===== config.mk =====
export PLATFORM = asap7
export DESIGN_NAME = fir_mac_sequencer
export DESIGN_NICKNAME = d
export VERILOG_FILES = /design/src/rtl/fir_mac_sequencer.sv
export SDC_FILE = /design/constraint.sdc
export NUM_CORES = 2
export LEC_CHECK = 0
export ABC_AREA = 1
export BUFFER_PORTS_ARGS = -buffer_cell BUFx2_ASAP7_75t_R
export CAP_MARGIN = 20
export CORE_UTILIZATION = 53
export CORNER = TC
export DETAILED_ROUTE_END_ITERATION = 10
export GPL_ROUTABILITY_DRIVEN = 0
export HOLD_SLACK_MARGIN = 5.0
export PLACE_DENSITY = 0.71
export SLEW_MARGIN = 20
export SYNTH_ARGS = -nofsm -noshare
export SYNTH_HDL_FRONTEND = slang
export SYNTH_SLANG_ARGS = --single-unit

===== constraint.sdc =====
# times in ps, capacitances in fF
create_clock -name clk -period 5900 [get_ports clk]
set_input_delay 1180 -clock clk [delete_from_list [all_inputs] [get_ports clk]]
set_output_delay 1180 -clock clk [all_outputs]
set_load 2 [all_outputs]

===== src/rtl/fir_mac_sequencer.sv =====
// Serial multiply-accumulate sequencer for the FIR filter.
// Walks the coefficient LUT one tap per cycle against the sample delay line.
// Produces one full-precision filter output per accepted input sample.
module fir_mac_sequencer #(
  parameter int LUT_size    = 64,
  parameter int data_width  = 16,
  parameter int input_width = 16,
  localparam int adr_w      = $clog2(LUT_size),
  localparam int acc_w      = input_width + data_width + $clog2(LUT_size)
) (
  input  logic                          clk,
  input  logic                          rst,
  input  logic                          input_valid,
  input  logic signed [input_width-1:0] input_data,
  output logic                          input_ready,
  output logic        [adr_w-1:0]       coef_adr,
  input  logic signed [data_width-1:0]  coef_data,
  output logic                          output_valid,
  output logic signed [acc_w-1:0]       output_data
);

  localparam int prod_w = data_width + input_width;
  localparam logic [adr_w-1:0] cnt_last = adr_w'(LUT_size - 1);

  typedef enum logic [0:0] {
    IDLE = 1'b0,
    CALC = 1'b1
  } state_t;

  // Sign-extend a full-precision product to accumulator width.
  function automatic logic signed [acc_w-1:0] sext_prod(input logic signed [prod_w-1:0] p);
    return {{(acc_w - prod_w){p[prod_w-1]}}, p};
  endfunction

  state_t                         state_q, state_d;
  logic        [adr_w-1:0]        cnt_q, cnt_d;
  logic signed [acc_w-1:0]        acc_q, acc_d;
  logic signed [input_width-1:0]  x_buf_q [LUT_size];
  logic signed [input_width-1:0]  x_buf_d [LUT_size];
  logic                           out_vld_q, out_vld_d;
  logic signed [acc_w-1:0]        out_data_q, out_data_d;
  logic signed [prod_w-1:0]       prod;
  logic signed [acc_w-1:0]        acc_sum;

  // Product for the current tap and the running sum it would produce.
  always_comb begin
    prod    = coef_data * x_buf_q[cnt_q];
    acc_sum = acc_q + sext_prod(prod);
  end

  // Next-state, datapath updates and handshake outputs.
  always_comb begin
    state_d     = state_q;
    cnt_d       = cnt_q;
    acc_d       = acc_q;
    x_buf_d     = x_buf_q;
    out_vld_d   = 1'b0;
    out_data_d  = out_data_q;
    input_ready = 1'b0;
    coef_adr    = '0;
    unique case (state_q)
      IDLE: begin
        input_ready = 1'b1;
        if (input_valid) begin
          // Oldest sample sits at index 0, newest at LUT_size-1.
          for (int k = 0; k < LUT_size - 1; k++) begin
            x_buf_d[k] = x_buf_q[k+1];
          end
          x_buf_d[LUT_size-1] = input_data;
          cnt_d   = '0;
          acc_d   = '0;
          state_d = CALC;
        end
      end
      CALC: begin
        coef_adr = cnt_q;
        acc_d    = acc_sum;
        cnt_d    = cnt_q + adr_w'(1);
        if (cnt_q == cnt_last) begin
          // Final tap: publish the complete sum including this product.
          out_data_d = acc_sum;
          out_vld_d  = 1'b1;
          cnt_d      = '0;
          state_d    = IDLE;
        end
      end
      default: state_d = IDLE;
    endcase
  end

  // State, counter, accumulator, delay line and output registers.
  always_ff @(posedge clk or posedge rst) begin
    if (rst) begin
      state_q    <= IDLE;
      cnt_q      <= '0;
      acc_q      <= '0;
      x_buf_q    <= '{default: '0};
      out_vld_q  <= 1'b0;
      out_data_q <= '0;
    end else begin
      state_q    <= state_d;
      cnt_q      <= cnt_d;
      acc_q      <= acc_d;
      x_buf_q    <= x_buf_d;
      out_vld_q  <= out_vld_d;
      out_data_q <= out_data_d;
    end
  end

  assign output_valid = out_vld_q;
  assign output_data  = out_data_q;

endmodule


==> impl_metrics.tcl <==
set metrics [dict create \
    fin_cells 9240 \
    setup-tns-final_ps 0 \
    crit_buf_inv 5 \
    ys_top_cells_by_area "DFFASRHQNx1 40%, NOR2x1 11%, AO21x1 10%" \
    root_buffer "BUFx16f" \
    final_util_pct 57.2 \
    drt_wl_total_microns 21500 \
    min_from "x_buf_q[1022]$_DFFE_PP0P_" \
    clockBufferDepth 3 \
    slew-limit-headroom_pct -1.17 \
    r2r_setup_slack_ps 4234 \
    cp_common_cell "XOR2x2" \
    m3_usage_pct 24.3 \
    m2_usage_pct 30.5 \
    maxCapViolations 0 \
    vias 69499 \
    critPathSlowestCell "FAx1" \
    grt_pass1_vias 62628 \
    initial_core_util_pct 53.4 \
    arrival_ps 2264 \
    yosysWarningCount 1 \
    hp-class "flip-flop to flip-flop" \
    rr_worst_depth 31 \
    drtPass1Iterations 5 \
    synth-seq-cells 1108 \
    synthCells 7941 \
    dpl.hpwl_microns 13700 \
    cts_setup_buffers 0 \
    layout_common_cells "1372 x INVx1, 1253 x NOR2x1, 1201 x AO21x1" \
    max_stage_delay_ps 196 \
    grt_use_total_pct 11.9 \
    final_common_cell "INVx1" \
    drt_iter0_markers 1929 \
    wl_per_cell_microns 2.33 \
    via_per_inst 7.52 \
    path_cells "BUFx2, INVx1, NOR2x1, XOR2x2, XOR2x2, XOR2x2, INVx1, FAx1, INVx1, FAx1, FAx1, INVx1, FAx1, XOR2x2, AO21x1, AO21x1, AO21x1, AO32x1, NOR2x1, OA21x2, XOR2x2, AOI21x1" \
    clock-sinks 1108 \
    period_share_pct 37.2 \
    ant_nets 0 \
    grt.busiest_layer "M2" \
    numCtsBuffers 60 \
    required_ps 5971 \
    reg2reg_from "cnt_q[0]$_DFFE_PP0P_" \
    die_w_microns 46.3 \
    clk_latency_ps 103 \
    area_growth_pct 7.09 \
    die_h_microns 46.3 \
    htreeDepth 2 \
    syn_area_sq_um 1040 \
    post_cts_resized 0 \
    grt_pass1_wl_microns 33800 \
    synth_top_area_share_pct 40.4 \
    fin_skew_ps 12.5 \
    worst_path_dominant_cell_family "adder cells" \
    rr_endpoint "output_data[35]$_DFFE_PP0P_" \
    holdPathEnd "x_buf_q[1022]$_DFFE_PP0P_" \
    dp_cells 9117 \
    fp.coreArea_sq_um 1950 \
    crit_path_start_kind "input pin" \
    fmax_ghz 0.456 \
    nets 9112 \
    worst-slew-pin-transition_ps 324 \
    io_pins 81 \
    hold_depth 1 \
    fin_crit_ps 2193 \
    ys_seq_area_share_pct 40.4 \
    diodes 0 \
    rows 163 \
    synth.distinct_cells 46 \
    finalWorstSetupSlack_ps 3707 \
    rsz0062_at_grt "no" \
    die_area_sq_um 2140 \
    final_max_slew_viol_count 21 \
    use_m4_pct 2.49 \
    grt_max_degree 187 \
    crit_type "input pin to flip-flop" \
    cts_tree "built" \
    setup_viol 0 \
    status "complete, but fails checks" \
    pre_cts_slack_ps 3620 \
    postCtsHoldBufs 0 \
    clk_pin_slew_ps 16 \
    layout-drive-gt1-share_pct 13.3 \
    final-hold-violation-count 0 \
    end_kind "flip-flop" \
    grt.overflow.total 0 \
    drc 0 \
    io_buffers 80 \
    violations "slew limit" \
    synth_area_leader_cell "DFFASRHQNx1" \
    avgSynthCellArea_sq_um 0.131 \
    path_max_fanout 12 \
]
## flip-flops by register name, indices dropped and copies added (netlist names)
name,cells
output_data,38
acc_q,38
state_q,1
cnt_q,6
x_buf_q,1024
output_valid,1
## layer usage
| metal | vias to the layer above | wire length (microns) |
|---|---|---|
| M1 | 24930 | - |
| M2 | 39842 | 7760 |
| M3 | 4503 | 10700 |
| M4 | 220 | 2810 |
| M5 | 4 | 310 |
| M6 | 0 | 4 |
| M7 | - | 0 |
## synthesized netlist by cell type (all sizes together)
master / number
INV: 1384
NOR2: 1259
AO21: 1202
DFFASRHQN: 1108
BUF: 502
OA21: 483
NAND2: 473
OAI21: 324
FA: 291
AOI21: 236
AND2: 161
XOR2: 128
AO221: 76
AND3: 58
OA211: 46
XNOR2: 44
AOI221: 41
OR3: 32
OAI22: 25
NAND3: 16
AOI22: 14
AO22: 13
AO32: 10
NOR3: 6
MAJ: 3
AND4: 2
AO31: 1
OA22: 1
OR2: 1
TIEHI: 1
## cells by family after synthesis
| kind of cell | after synthesis | synth area share, % |
|---|---|---|
| compound gates | 2472 | 24.4 |
| flops | 1108 | 40.4 |
| other cells | 1 | 0.00420 |
| fa+ha+maj | 294 | 5.74 |
| buf+inv | 1886 | 9.76 |
| xor+xnor | 172 | 2.66 |
| simple gates | 2008 | 17.1 |
## per-stage QoR
stage	instance area [sq um]	hold slack [ps]
4_1_cts	1110	57.8
2_1_floorplan	1090	55.9
5_1_grt	1110	58.8
3_3_place_gp	1080	57.6
3_5_place_dp	1080	58.1
6_report	1110	57.7
## worst max-delay path by stage
stage	endpoint	depth (start not counted)	slack [ps]	start
after floorplan	acc_q[0]$_DFFE_PP0P_	1	1605	rst
after global placement	acc_q[35]$_DFFE_PP0P_	22	3634	coef_data[15]
after detailed placement	acc_q[35]$_DFFE_PP0P_	22	3620	coef_data[15]
after CTS	acc_q[35]$_DFFE_PP0P_	22	3733	coef_data[15]
after global routing	acc_q[33]$_DFFE_PP0P_	21	3680	coef_data[15]
final	output_data[35]$_DFFE_PP0P_	22	3707	coef_data[15]
## worst register-to-register path: cells and delay by family, from the launching register on
kind | cells | stage delay (ps)
adder cells (fa/ha/maj) | 5 | 441
AND/OR/NAND/NOR | 6 | 307
flip-flops | 1 | 132
buffers and inverters | 7 | 323
XOR/XNOR | 3 | 121
AO/OA/AOI/OAI | 10 | 315
## area by class of cell
| type | instances | area [sq um] |
|---|---|---|
| clock buffer | 83 | 29.4 |
| sequential | 1108 | 420 |
| timing repair buffer | 178 | 21.8 |
| fill | 10047 | 834 |
| tie | 1108 | 48.5 |
| tap | 408 | 11.9 |
| inverter | 1384 | 61.1 |
| multi-input combinational | 4946 | 519 |
| clock inverter | 25 | 2.62 |
Power is left out: the tool's default activity adds up to more than one toggle a clock period on the data nets, which glitch-free logic cannot reach.
